## config.mk

```make
export PLATFORM = asap7
export DESIGN_NAME = mmcm_ps_ctrl
export DESIGN_NICKNAME = d
export VERILOG_FILES = /design/src/rtl/mmcm_ps_pkg.sv /design/src/rtl/mmcm_ps_ctrl.sv
export SDC_FILE = /design/constraint.sdc
export NUM_CORES = 1
export LEC_CHECK = 0
export ABC_AREA = 1
export BUFFER_PORTS_ARGS = -buffer_cell BUFx2_ASAP7_75t_R
export CELL_PAD_IN_SITES_DETAIL_PLACEMENT = 0
export CELL_PAD_IN_SITES_GLOBAL_PLACEMENT = 1
export CORE_ASPECT_RATIO = 1.25
export CORE_UTILIZATION = 48
export CORNER = TC
export DETAILED_ROUTE_END_ITERATION = 6
export PLACE_DENSITY = 0.82
export SLEW_MARGIN = 20
export SYNTH_ARGS = -nofsm -noshare
export SYNTH_HDL_FRONTEND = slang
export SYNTH_SLANG_ARGS = --single-unit
export TNS_END_PERCENT = 100
```

## constraint.sdc

```tcl
# times in ps, capacitances in fF
create_clock -name clk_bufg -period 440 [get_ports clk_bufg]
set_input_delay 22 -clock clk_bufg [delete_from_list [all_inputs] [get_ports clk_bufg]]
set_output_delay 22 -clock clk_bufg [all_outputs]
set_load 2 [all_outputs]
```

## src/rtl/mmcm_ps_pkg.sv

```systemverilog
// Shared types and helpers for the MMCM fine-phase-shift initiator.
package mmcm_ps_pkg;

    typedef enum logic [2:0] {
        ST_IDLE  = 3'd0,
        ST_CHECK = 3'd1,
        ST_PULSE = 3'd2,
        ST_WAIT  = 3'd3,
        ST_GAP   = 3'd4
    } ps_state_t;

    function automatic int clamp_phase(input int value, input int lo, input int hi);
        if (value < lo)
            return lo;
        else if (value > hi)
            return hi;
        else
            return value;
    endfunction

endpackage

```

## src/rtl/mmcm_ps_ctrl.sv

```systemverilog
// Walks the MMCM fine phase one PSEN/PSDONE handshake at a time toward a
// clamped signed target, tracking the current offset and flagging PSDONE faults.
//
// state    | meaning
// ---------+--------------------------------------------------------------
// IDLE     | ready for a new target
// CHECK    | compare target with current offset, latch direction
// PULSE    | PSEN high for one cycle
// WAIT     | wait for PSDONE, bounded by TIMEOUT
// GAP      | settle GAP_CYCLES cycles before the next PSEN
module mmcm_ps_ctrl
    import mmcm_ps_pkg::*;
#(
    parameter int PHASE_W    = 12,
    parameter int PHASE_MIN  = -1024,
    parameter int PHASE_MAX  = 1023,
    parameter int TIMEOUT    = 63,
    parameter int GAP_CYCLES = 2
) (
    input  logic               clk_bufg,
    input  logic               rst_tmp,
    input  logic               cmd_valid,
    output logic               cmd_ready,
    input  logic [PHASE_W-1:0] cmd_target,
    output logic               PSEN,
    output logic               PSINCDEC,
    input  logic               PSDONE,
    output logic [PHASE_W-1:0] cur_phase,
    output logic               busy,
    output logic               done,
    output logic               err_timeout,
    output logic               err_spurious,
    input  logic               err_clr
);

    localparam int CNT_MAX = (TIMEOUT > GAP_CYCLES) ? TIMEOUT : GAP_CYCLES;
    localparam int CNT_W   = $clog2(CNT_MAX + 1);

    ps_state_t                  state_q, state_d;
    logic signed [PHASE_W-1:0]  tgt_q, tgt_d;
    logic signed [PHASE_W-1:0]  cur_q, cur_d;
    logic signed [PHASE_W-1:0]  tgt_clamped;
    logic signed [PHASE_W-1:0]  phase_step;
    logic                       incdec_q, incdec_d;
    logic [CNT_W-1:0]           cnt_q, cnt_d;
    logic                       done_d;
    logic                       tout_set;
    logic                       spur_set;

    assign tgt_clamped = PHASE_W'(clamp_phase(int'($signed(cmd_target)), PHASE_MIN, PHASE_MAX));

    // Saturate defensively even though the clamped target keeps us in range.
    always_comb begin
        phase_step = cur_q;
        if (incdec_q) begin
            if (int'(cur_q) < PHASE_MAX)
                phase_step = cur_q + PHASE_W'(1);
        end else begin
            if (int'(cur_q) > PHASE_MIN)
                phase_step = cur_q - PHASE_W'(1);
        end
    end

    always_comb begin
        state_d  = state_q;
        tgt_d    = tgt_q;
        cur_d    = cur_q;
        incdec_d = incdec_q;
        cnt_d    = cnt_q;
        done_d   = 1'b0;
        tout_set = 1'b0;
        spur_set = PSDONE && (state_q != ST_WAIT);

        case (state_q)
            ST_IDLE: begin
                if (cmd_valid) begin
                    tgt_d   = tgt_clamped;
                    state_d = ST_CHECK;
                end
            end
            ST_CHECK: begin
                if (tgt_q == cur_q) begin
                    done_d  = 1'b1;
                    state_d = ST_IDLE;
                end else begin
                    incdec_d = (tgt_q > cur_q);
                    state_d  = ST_PULSE;
                end
            end
            ST_PULSE: begin
                cnt_d   = '0;
                state_d = ST_WAIT;
            end
            ST_WAIT: begin
                if (PSDONE) begin
                    cur_d = phase_step;
                    cnt_d = '0;
                    if (phase_step == tgt_q) begin
                        done_d  = 1'b1;
                        state_d = ST_IDLE;
                    end else begin
                        state_d = ST_GAP;
                    end
                end else if (cnt_q == CNT_W'(TIMEOUT - 1)) begin
                    tout_set = 1'b1;
                    done_d   = 1'b1;
                    state_d  = ST_IDLE;
                end else begin
                    cnt_d = cnt_q + CNT_W'(1);
                end
            end
            ST_GAP: begin
                if (cnt_q == CNT_W'(GAP_CYCLES - 1))
                    state_d = ST_PULSE;
                else
                    cnt_d = cnt_q + CNT_W'(1);
            end
            default: begin
                state_d = ST_IDLE;
            end
        endcase
    end

    // A fresh error in the same cycle as err_clr must survive the clear.
    always_ff @(posedge clk_bufg or posedge rst_tmp) begin
        if (rst_tmp) begin
            state_q      <= ST_IDLE;
            tgt_q        <= '0;
            cur_q        <= '0;
            incdec_q     <= 1'b0;
            cnt_q        <= '0;
            done         <= 1'b0;
            err_timeout  <= 1'b0;
            err_spurious <= 1'b0;
        end else begin
            state_q      <= state_d;
            tgt_q        <= tgt_d;
            cur_q        <= cur_d;
            incdec_q     <= incdec_d;
            cnt_q        <= cnt_d;
            done         <= done_d;
            err_timeout  <= (err_timeout & ~err_clr) | tout_set;
            err_spurious <= (err_spurious & ~err_clr) | spur_set;
        end
    end

    assign PSEN      = (state_q == ST_PULSE);
    assign PSINCDEC  = incdec_q;
    assign cur_phase = cur_q;
    assign busy      = (state_q != ST_IDLE);
    assign cmd_ready = (state_q == ST_IDLE);

endmodule

```

==> impl_metrics.py, run 1 <==
metrics = {
    "worst_setup_path": {
        "critical_path_class": "reg2reg",
        "r2r-end": "state_q[2]$_DFFE_PP0P_",
        "start_kind": "flop",
        "path_max_fanout": 5,
        "cp.arrival_ps": 441,
        "cp-end-kind": "flop",
        "r2r_start": "cur_phase[1]$_DFFE_PP0P_",
        "r2r_cells": 12,
        "r2r_slack_ps": 40,
        "cp.required_ps": 481,
    },
    "yosys": {
        "yosys.cell_types.count": 37,
        "synth_async_sr_flop_share_pct": 100,
        "synth-seq-cells": 36,
        "netlist_area_sq_um": 55.8,
        "ys_seq_area_share_pct": 24.5,
        "syn_inst": 470,
        "yosys_most_used_dff": "DFFASRHQNx1",
        "ys.warnings.count": 1,
        "syn-mean-instance-area_sq_um": 0.119,
    },
    "layout": {
        "insertedDiodeCount": 0,
        "drive_gt1_share_pct": 24.4,
        "fillers": 660,
        "finalInstanceArea_sq_um": 63.2,
        "nNetsFinal": 566,
        "final_common_cell": "INVx1",
        "syn2layout_area_growth_pct": 13.3,
        "fin_cells": 638,
        "post-route-util_pct": 55.3,
        "layout_common_cells": "INVx1, NOR2x1, OAI21x1",
    },
    "cts": {
        "clockBufferDepth": 2,
        "clock_latency_ps": 58,
        "cts_sinks": 36,
        "htreeDepth": 2,
        "tritoncts": "done",
        "cts_inserted_buffers": 5,
        "path_clk_slew_ps": 25,
        "root_buffer": "BUFx4",
        "cts_resized": 0,
    },
    "detailed_routing": {
        "viasPerCell": 6.63,
        "ant_nets": 0,
        "wire_per_inst_microns": 1.90,
        "drc": 0,
        "first_pass_iters": 4,
        "wl_m3_microns": 656,
        "drt_iter0_markers": 56,
        "dr_total_vias": 4232,
        "wl_mm": 1.22,
        "wl_m4_microns": 98,
        "wl_m2_microns": 435,
    },
    "place": {
        "dp.cells": 624,
        "pre_cts_ws_ps": 43.1,
        "port_buffers": 35,
        "dp_hpwl_microns": 990,
        "gp_congestion": 0.617,
        "placed_area_sq_um": 61.7,
    },
    "worst_hold_path": {
        "hold_path_depth": 4,
        "hold_end": "err_timeout$_DFF_PP0_",
        "hold_start": "err_clr",
        "hold_path.class": "in2reg",
    },
    "sta": {
        "min_period_ps": 400,
        "relSlewSlack_pct": 45.0,
        "hold_viol_final": 0,
        "hold_ws_ps": 3.39,
        "fin_crit_sh_pct": 91.0,
        "setup_viol": 0,
        "finalMaxSlewViolations": 0,
        "tightest_slew_ps": 176,
        "max_freq_mhz": 2500,
        "rsz0062_at_grt": "false",
        "skew_ps": 4.21,
        "setup_slack_ps": 39.8,
        "setup_tns_ps": 0,
    },
    "grt": {
        "grt_usage_pct": 9.37,
        "grt_pass1_vias": 3894,
        "grt_pass1_wl_mm": 1.93,
        "grt_max_degree": 37,
        "grt.overflow.total": 0,
    },
    "pwr": {
        "leakage_nw": 44.7,
        "post-layout-total-power_mw": 0.969,
        "p_per_area_mw_per_mm2": 15300,
        "max-vdd-ir-drop_v": 0.00373,
    },
    "floorplanning": {
        "row_count": 44,
        "die_y_microns": 14.1,
        "core_region_area_sq_um": 114,
        "ios": 36,
        "die_w_microns": 11.6,
        "initial_core_util_pct": 48.8,
        "die-area_sq_um": 164,
    },
    "status": {
        "status": "finished clean",
    },
    "job": {
        "cap_violations": 0,
    },
}
power by group:
part / switching, mW / internal [mW]
combinational: 0.430 / 0.272
clock: 0.0380 / 0.0410
sequential: 0.0540 / 0.134
total: 0.522 / 0.448
flip-flops by register name, indices dropped and copies added, names as in the netlist:
name	cells
err_spurious	1
err_timeout	1
cur_phase	12
tgt_q	11
done	1
PSINCDEC	1
cnt_q	6
state_q	3
layer usage:
metal	track usage, %	share of wire, %	vias up
M7	0	0	-
M6	0	0	0
M5	1.98	2.1	0
M4	1.76	8.1	32
M3	20.8	54	220
M2	20.5	36	2346
M1	-	-	1634
synth_stat cells (10+ instances only):
| cell | count | share of area, % |
|---|---|---|
| OAI21x1 | 43 | 9.0 |
| DFFASRHQNx1 | 36 | 24 |
| AND3x1 | 15 | 2.4 |
| XOR2x2 | 14 | 4.0 |
| OR3x1 | 10 | 1.6 |
| AOI21x1 | 42 | 8.8 |
| INVx1 | 70 | 5.5 |
| AO21x1 | 32 | 5.0 |
| OA21x2 | 16 | 2.9 |
| BUFx2 | 10 | 1.3 |
| NOR2x1 | 65 | 10 |
| NAND2x1 | 36 | 5.6 |
| NAND3x1 | 15 | 4.3 |
logic make-up after synthesis:
group,synth area share (%)
AND/OR/NAND/NOR,32.9
AO/OA/AOI/OAI,27.4
buffers and inverters,10.2
flip-flops,24.5
XOR/XNOR,4.60
adder cells (fa/ha/maj),0.235
other,0.0784
worst max path at each step:
stage | end | slack, ps | cells after the start | startpoint
finish | state_q[2]$_DFFE_PP0P_ | 40 | 12 | cur_phase[1]$_DFFE_PP0P_
global route | state_q[2]$_DFFE_PP0P_ | 23 | 12 | cur_phase[1]$_DFFE_PP0P_
CTS | state_q[2]$_DFFE_PP0P_ | 43 | 12 | cur_phase[1]$_DFFE_PP0P_
detailed placement | state_q[2]$_DFFE_PP0P_ | 43 | 12 | cur_phase[1]$_DFFE_PP0P_
global placement | state_q[2]$_DFFE_PP0P_ | 45 | 12 | cur_phase[1]$_DFFE_PP0P_
floorplan | state_q[2]$_DFFE_PP0P_ | 80 | 13 | cur_phase[0]$_DFFE_PP0P_
worst max-delay path, cell delays in order, from the launching register on:
cell         delay [ps]
DFFASRHQNx1          92
NOR2x2               36
NAND2x1              38
NOR2x1               24
AOI21x1              32
OAI21x1              17
AOI21x1              28
AOI21x1              27
NAND2x1              18
AOI21x1              15
NAND3x1              20
NOR3x1               18
OAI21x1              14
layout make-up:
cell class / count / area (sq um) / area share (%)
Multi-Input combinational cell: 335 / 36.4 / 57.5
Sequential cell: 36 / 13.6 / 21.6
Clock inverter: 1 / 0.102 / 0.162
Timing Repair Buffer: 58 / 4.53 / 7.18
Clock buffer: 7 / 0.919 / 1.45
Tie cell: 36 / 1.57 / 2.49
Tap cell: 88 / 2.57 / 4.06
Inverter: 77 / 3.48 / 5.51
what timing repair did:
item,in CTS,in global routing
hold endpoints to repair,3,2
setup buffers,0,0
hold buffers,5,1
Note: power is estimated with default switching activity, not from simulation.
==> inputs of run 2 (changes only) <==
Settings changed: PLACE_DENSITY 0.82 to 0.92.
==> run 2 against run 1 <==
The flow now finishes with violations (hold timing). Core utilization shrank 0.24 points. Die area is the same. Combinational power shrank 0.7%. Sequential power is essentially flat. Hold slack lost 7.4 ps. Count of clock-buffer cells in the layout shrank 1. Global-route usage shrank 0.40 points. Critical path type unchanged. Critical endpoint unchanged.
==> impl_metrics.py, run 2 (synthesis gave the netlist of run 1 again) <==
metrics = {
    "cts": {
        "cts_sinks": 36,
        "clock_latency_ps": 57,
        "htreeDepth": 2,
        "clockBufferDepth": 2,
        "root_buffer": "BUFx4",
        "cts_resized": 0,
        "postCtsSetupBuffers": 0,
        "cts_hold_buf": 5,
        "tritoncts": "done",
        "path_clk_slew_ps": 25,
        "cts_inserted_buffers": 5,
    },
    "floorplanning": {
        "die_y_microns": 14.1,
        "row_count": 44,
        "core_region_area_sq_um": 114,
        "die_w_microns": 11.6,
        "die-area_sq_um": 164,
        "initial_core_util_pct": 48.8,
        "ios": 36,
    },
    "sta": {
        "setup_tns_ps": 0,
        "skew_ps": 3.75,
        "min_period_ps": 405,
        "hold_viol_final": 8,
        "fin_crit_sh_pct": 92.0,
        "setup_slack_ps": 35.4,
        "tightest_slew_ps": 174,
        "hold_ws_ps": -4.04,
        "finalMaxSlewViolations": 0,
        "max_freq_mhz": 2470,
        "setup_viol": 0,
        "relSlewSlack_pct": 45.5,
        "rsz0062_at_grt": "false",
    },
    "layout": {
        "insertedDiodeCount": 0,
        "final_common_cell": "INVx1",
        "post-route-util_pct": 55.1,
        "nNetsFinal": 565,
        "finalInstanceArea_sq_um": 62.9,
        "layout_common_cells": "INVx1, NOR2x1, OAI21x1",
        "drive_gt1_share_pct": 24.2,
        "syn2layout_area_growth_pct": 12.8,
        "largest_register_ffs": 12,
    },
    "place": {
        "placed_area_sq_um": 61.7,
        "gp_congestion": 0.630,
        "pre_cts_ws_ps": 39.4,
        "dp_hpwl_microns": 957,
        "port_buffers": 35,
    },
    "detailed_routing": {
        "drc": 0,
        "viasPerCell": 6.38,
        "drt_iter0_markers": 52,
        "wl_mm": 1.17,
        "dr_total_vias": 4067,
        "wire_per_inst_microns": 1.83,
        "ant_nets": 0,
        "first_pass_iters": 5,
    },
    "worst_setup_path": {
        "cp.required_ps": 477,
        "cpPeakStageDelay_ps": 93,
        "cp.arrival_ps": 441,
        "r2r_start": "cur_phase[1]$_DFFE_PP0P_",
        "r2r_slack_ps": 35,
        "worstPathCellList": "NOR2x2 -> NAND2x1 -> NOR2x1 -> AOI21x1 -> OAI21x1 -> NAND3x1 -> AOI21x1 -> NOR2x1 -> NOR2x1 -> NAND3x1 -> NOR3x1 -> OAI21x1",
        "cp-end-kind": "flop",
        "path_common_cell": "NOR2x1",
        "critical_path_class": "reg2reg",
        "r2r-end": "state_q[2]$_DFFE_PP0P_",
        "crit_slowest_cell": "DFFASRHQNx1",
        "start_kind": "flop",
        "r2r_cells": 12,
        "path_max_fanout": 5,
    },
    "pwr": {
        "leakage_nw": 44.3,
        "p_per_area_mw_per_mm2": 15200,
        "max-vdd-ir-drop_v": 0.00321,
        "post-layout-total-power_mw": 0.955,
    },
    "grt": {
        "grt.overflow.total": 0,
        "grt_pass1_wl_mm": 1.87,
        "grt_pass1_vias": 3876,
        "grt_max_degree": 37,
        "grt_usage_pct": 8.97,
    },
    "status": {
        "status": "finished, violations left",
        "violations": "hold timing",
    },
    "worst_hold_path": {
        "hold_path.class": "in2async",
    },
    "job": {
        "cap_violations": 0,
    },
}
-- run 2: cell types whose count changed in the layout (fill, tap and decap cells not counted) --
| cell | change |
|---|---|
| BUFx2 | -1 |
| BUFx3 | +1 |
| INVx5 | -1 |
| INVx3 | +1 |
| BUFx6f | -1 |
| BUFx10 | -1 |
| INVx4 | +1 |
-- run 2: worst max-delay path by stage --
stage	from	slack [ps]	endpoint	cells after the start
floorplan	cur_phase[0]$_DFFE_PP0P_	80	state_q[2]$_DFFE_PP0P_	13
global placement	cur_phase[1]$_DFFE_PP0P_	43	state_q[2]$_DFFE_PP0P_	12
detailed placement	cur_phase[1]$_DFFE_PP0P_	39	state_q[2]$_DFFE_PP0P_	12
CTS	cur_phase[1]$_DFFE_PP0P_	37	state_q[2]$_DFFE_PP0P_	12
global route	cur_phase[1]$_DFFE_PP0P_	22	state_q[2]$_DFFE_PP0P_	12
finish	cur_phase[1]$_DFFE_PP0P_	35	state_q[2]$_DFFE_PP0P_	12
-- run 2: final cells by class --
class / count / area [sq um]
fillers: 657 / 51.3
inverters: 77 / 3.48
clock inverters: 2 / 0.160
tie cells: 36 / 1.57
repair buffers: 57 / 4.40
flip-flops and latches: 36 / 13.6
well taps: 88 / 2.57
multi-input cells: 335 / 36.4
clock buffers: 6 / 0.714
-- run 2: power by group --
| part | leakage, nW | switching, mW | internal [mW] |
|---|---|---|---|
| Sequential | 5.81 | 0.0554 | 0.134 |
| Combinational | 37.4 | 0.426 | 0.271 |
| Clock | 1.08 | 0.0369 | 0.0321 |
-- run 2: routing by layer --
| layer | global-route usage [%] | up-vias | wire [microns] |
|---|---|---|---|
| M7 | 0 | - | 0 |
| M6 | 0 | 0 | 0 |
| M5 | 1.67 | 0 | 23 |
| M4 | 1.98 | 30 | 81 |
| M3 | 20.7 | 185 | 646 |
| M2 | 18.7 | 2220 | 414 |
| M1 | - | 1632 | - |
-- run 2: critical path, delay by kind of cell, from the launching register on --
family,cells,cell delay (ps)
simple gates,8,205
compound gates,4,83
flops,1,93
-- run 2: metrics by stage --
stage | instances | hold slack, ps
floorplan | 505 | 28.7
global placement | 624 | 48.7
detailed placement | 624 | 49.6
CTS | 637 | 0.0271
global route | 637 | 1.24
finish | 637 | -4.04
==> inputs of run 3 (changes only) <==
Settings changed: ABC_AREA 1 to 0, CORE_UTILIZATION 48 to 47, PLACE_DENSITY 0.92 to 0.9.
==> run 3 against run 2 <==
The run now ends clean. Largest power group unchanged. Critical path type unchanged. First-iteration DRC count increased by 69%. Cell count down 25%. Worst setup slack lost 2.5 ps. Via count fell by 23%. Critical endpoint is now done$_DFF_PP0_. Non-clock buffer count shrank 6. Largest cell class unchanged. Highest routed layer unchanged. Die area decreased by 19%.
==> impl_metrics.py, run 3 <==
metrics = {
    "cts": {
        "path_clk_slew_ps": 33,
        "cts_resized": 0,
        "clock_latency_ps": 53,
        "cts_inserted_buffers": 5,
        "postCtsSetupBuffers": 0,
        "tritoncts": "done",
        "htreeDepth": 2,
        "cts_sinks": 36,
        "clockBufferDepth": 2,
        "root_buffer": "BUFx2",
    },
    "place": {
        "gp_congestion": 0.633,
        "dp_hpwl_microns": 657,
        "port_buffers": 35,
        "placed_area_sq_um": 48.0,
    },
    "sta": {
        "min_period_ps": 407,
        "hold_viol_final": 0,
        "setup_viol": 0,
        "skew_ps": 5.04,
        "rsz0062_at_grt": "false",
        "finalMaxSlewViolations": 0,
        "relSlewSlack_pct": 62.0,
        "tightest_slew_ps": 122,
        "setup_tns_ps": 0,
        "hold_ws_ps": 3.13,
        "fin_crit_sh_pct": 92.5,
        "max_freq_mhz": 2460,
    },
    "detailed_routing": {
        "wl_microns": 832,
        "first_pass_iters": 4,
        "viasPerCell": 6.60,
        "drc": 0,
        "wire_per_inst_microns": 1.75,
        "drt_iter0_markers": 88,
        "ant_nets": 0,
        "dr_total_vias": 3133,
    },
    "yosys": {
        "yosys.cell_types.count": 43,
        "yosys_most_used_dff": "DFFASRHQNx1",
        "synthTopCellsByArea": "DFFASRHQNx1, XNOR2x2, AO21x1",
        "synth_common_cells": "DFFASRHQNx1, INVx1, AO21x1",
        "syn-mean-instance-area_sq_um": 0.133,
        "ys.warnings.count": 1,
        "ys_seq_area_share_pct": 32.1,
        "synth_area_leader_cell": "DFFASRHQNx1",
        "synth_async_sr_flop_share_pct": 100,
        "synth-seq-cells": 36,
        "yosysMostFrequentCell": "DFFASRHQNx1",
        "synth_top_cell_area_share_pct": 32.1,
        "netlist_area_sq_um": 42.5,
        "syn_inst": 321,
    },
    "grt": {
        "grt_max_degree": 37,
        "gr-usage-m2_pct": 18.1,
        "grt.overflow.total": 0,
        "grt_pass1_wl_mm": 1.35,
        "grtUsagem3_pct": 15.9,
        "use_m4_pct": 2.14,
        "top_usage_layer": "M2",
        "grt_usage_pct": 7.83,
        "grt_pass1_vias": 2849,
    },
    "worst_setup_path": {
        "cpPeakStageDelay_ps": 89,
        "cp.required_ps": 476,
        "crit_slowest_cell": "DFFASRHQNx1",
        "cp.arrival_ps": 443,
        "cp_top_family": "simple AND/OR/NAND/NOR gates",
        "r2r_cells": 8,
        "cp_num_buf_inv": 0,
        "worstPathCellList": "OR3x4 -> OA31x2 -> OA21x2 -> AO21x1 -> XOR2x2 -> AND5x1 -> AND5x1 -> AO221x2",
        "path_max_fanout": 6,
        "start_kind": "flop",
        "cp-end-kind": "flop",
        "cp.depth": 8,
        "critical_path_class": "reg2reg",
        "path_common_cell": "AND5x1",
    },
    "layout": {
        "fillers": 496,
        "largest_register_ffs": 12,
        "ff_latch_area_sq_um": 13.6,
        "layout_common_cells": "BUFx2, DFFASRHQNx1, TIEHIx1",
        "multiInputGateArea_sq_um": 25.2,
        "finalInstanceArea_sq_um": 49.0,
        "nNetsFinal": 413,
        "final_common_cell": "BUFx2",
        "drive_gt1_share_pct": 40.3,
        "insertedDiodeCount": 0,
        "syn2layout_area_growth_pct": 15.1,
        "post-route-util_pct": 54.8,
    },
    "floorplanning": {
        "core_region_area_sq_um": 89.3,
        "die-area_sq_um": 133,
        "ios": 36,
        "row_count": 39,
        "die_w_microns": 10.5,
        "die_y_microns": 12.6,
        "initial_core_util_pct": 47.7,
    },
    "status": {
        "status": "finished clean",
    },
    "pwr": {
        "p_per_area_mw_per_mm2": 12500,
        "max-vdd-ir-drop_v": 0.00355,
        "leakage_nw": 37.5,
        "post-layout-total-power_mw": 0.614,
    },
    "worst_hold_path": {
        "hold_path.class": "in2async",
    },
    "job": {
        "cap_violations": 0,
    },
}
## run 3: cell count changes in the layout (fill, tap and decap cells not counted), sizes merged, moves of 9 or more
cell and change:
AOI21 -40, NAND3 -16, AND4 +9, INV -42, NAND2 -24, AND2 +15, XNOR2 +17, OAI21 -37
NOR2 -64
## run 3: report_power, final
part	total [mW]	switching, mW	internal (mW)
combinational	0.376	0.184	0.193
clock	0.0544	0.0308	0.0236
sequential	0.184	0.0486	0.135
## run 3: path summary, 6_finish.rpt
kind,startpoint,end,slack [ps]
min in group clk_bufg,err_clr,err_timeout$_DFF_PP0_,5
max,cur_phase[2]$_DFFE_PP0P_,done$_DFF_PP0_,33
max in group asynchronous,rst_tmp,cur_phase[2]$_DFFE_PP0P_,408
min reg2reg,cnt_q[0]$_DFFE_PP0P_,cnt_q[0]$_DFFE_PP0P_,61
min,rst_tmp,cnt_q[0]$_DFFE_PP0P_,3
max reg2reg,cur_phase[2]$_DFFE_PP0P_,done$_DFF_PP0_,33
## run 3: stage by stage
| step | cells | setup slack (ps) |
|---|---|---|
| finish | 475 | 32.9 |
| global route | 475 | 29.3 |
| CTS | 474 | 35.6 |
| detailed placement | 463 | 41.8 |
| global placement | 463 | 44.8 |
| floorplan | 356 | 48.4 |
## run 3: kinds of logic after synthesis
group / Yosys count / synth area share (%)
simple gates: 116 / 26.2
other cells: 1 / 0.103
buf+inv: 55 / 8.64
compound gates: 84 / 22.1
fa+ha+maj: 2 / 0.617
flops: 36 / 32.1
xor+xnor: 27 / 10.2
## run 3: worst reg2reg max path: stages (launching register included)
cell	delay [ps]
DFFASRHQNx1	89
OR3x4	61
OA31x2	29
OA21x2	31
AO21x1	26
XOR2x2	35
AND5x1	41
AND5x1	48
AO221x2	31
## run 3: per-layer routing
layer,vias to the layer above,routed length [microns]
M1,1221,-
M2,1715,323
M3,176,416
M4,21,73
M5,0,18
M6,0,0
M7,-,0
## run 3: cell type report
class,count,share of cell area (%)
clock buffers,8,1.40
well taps,78,4.65
multi-input cells,229,51.4
inverters,37,3.48
tie cells,36,3.22
repair buffers,51,7.95
flip-flops and latches,36,27.9
## run 3: timing repair
action	CTS	global route
endpoints found under the setup margin	0	0
hold buffers	3	1
endpoints found under the hold margin	3	1
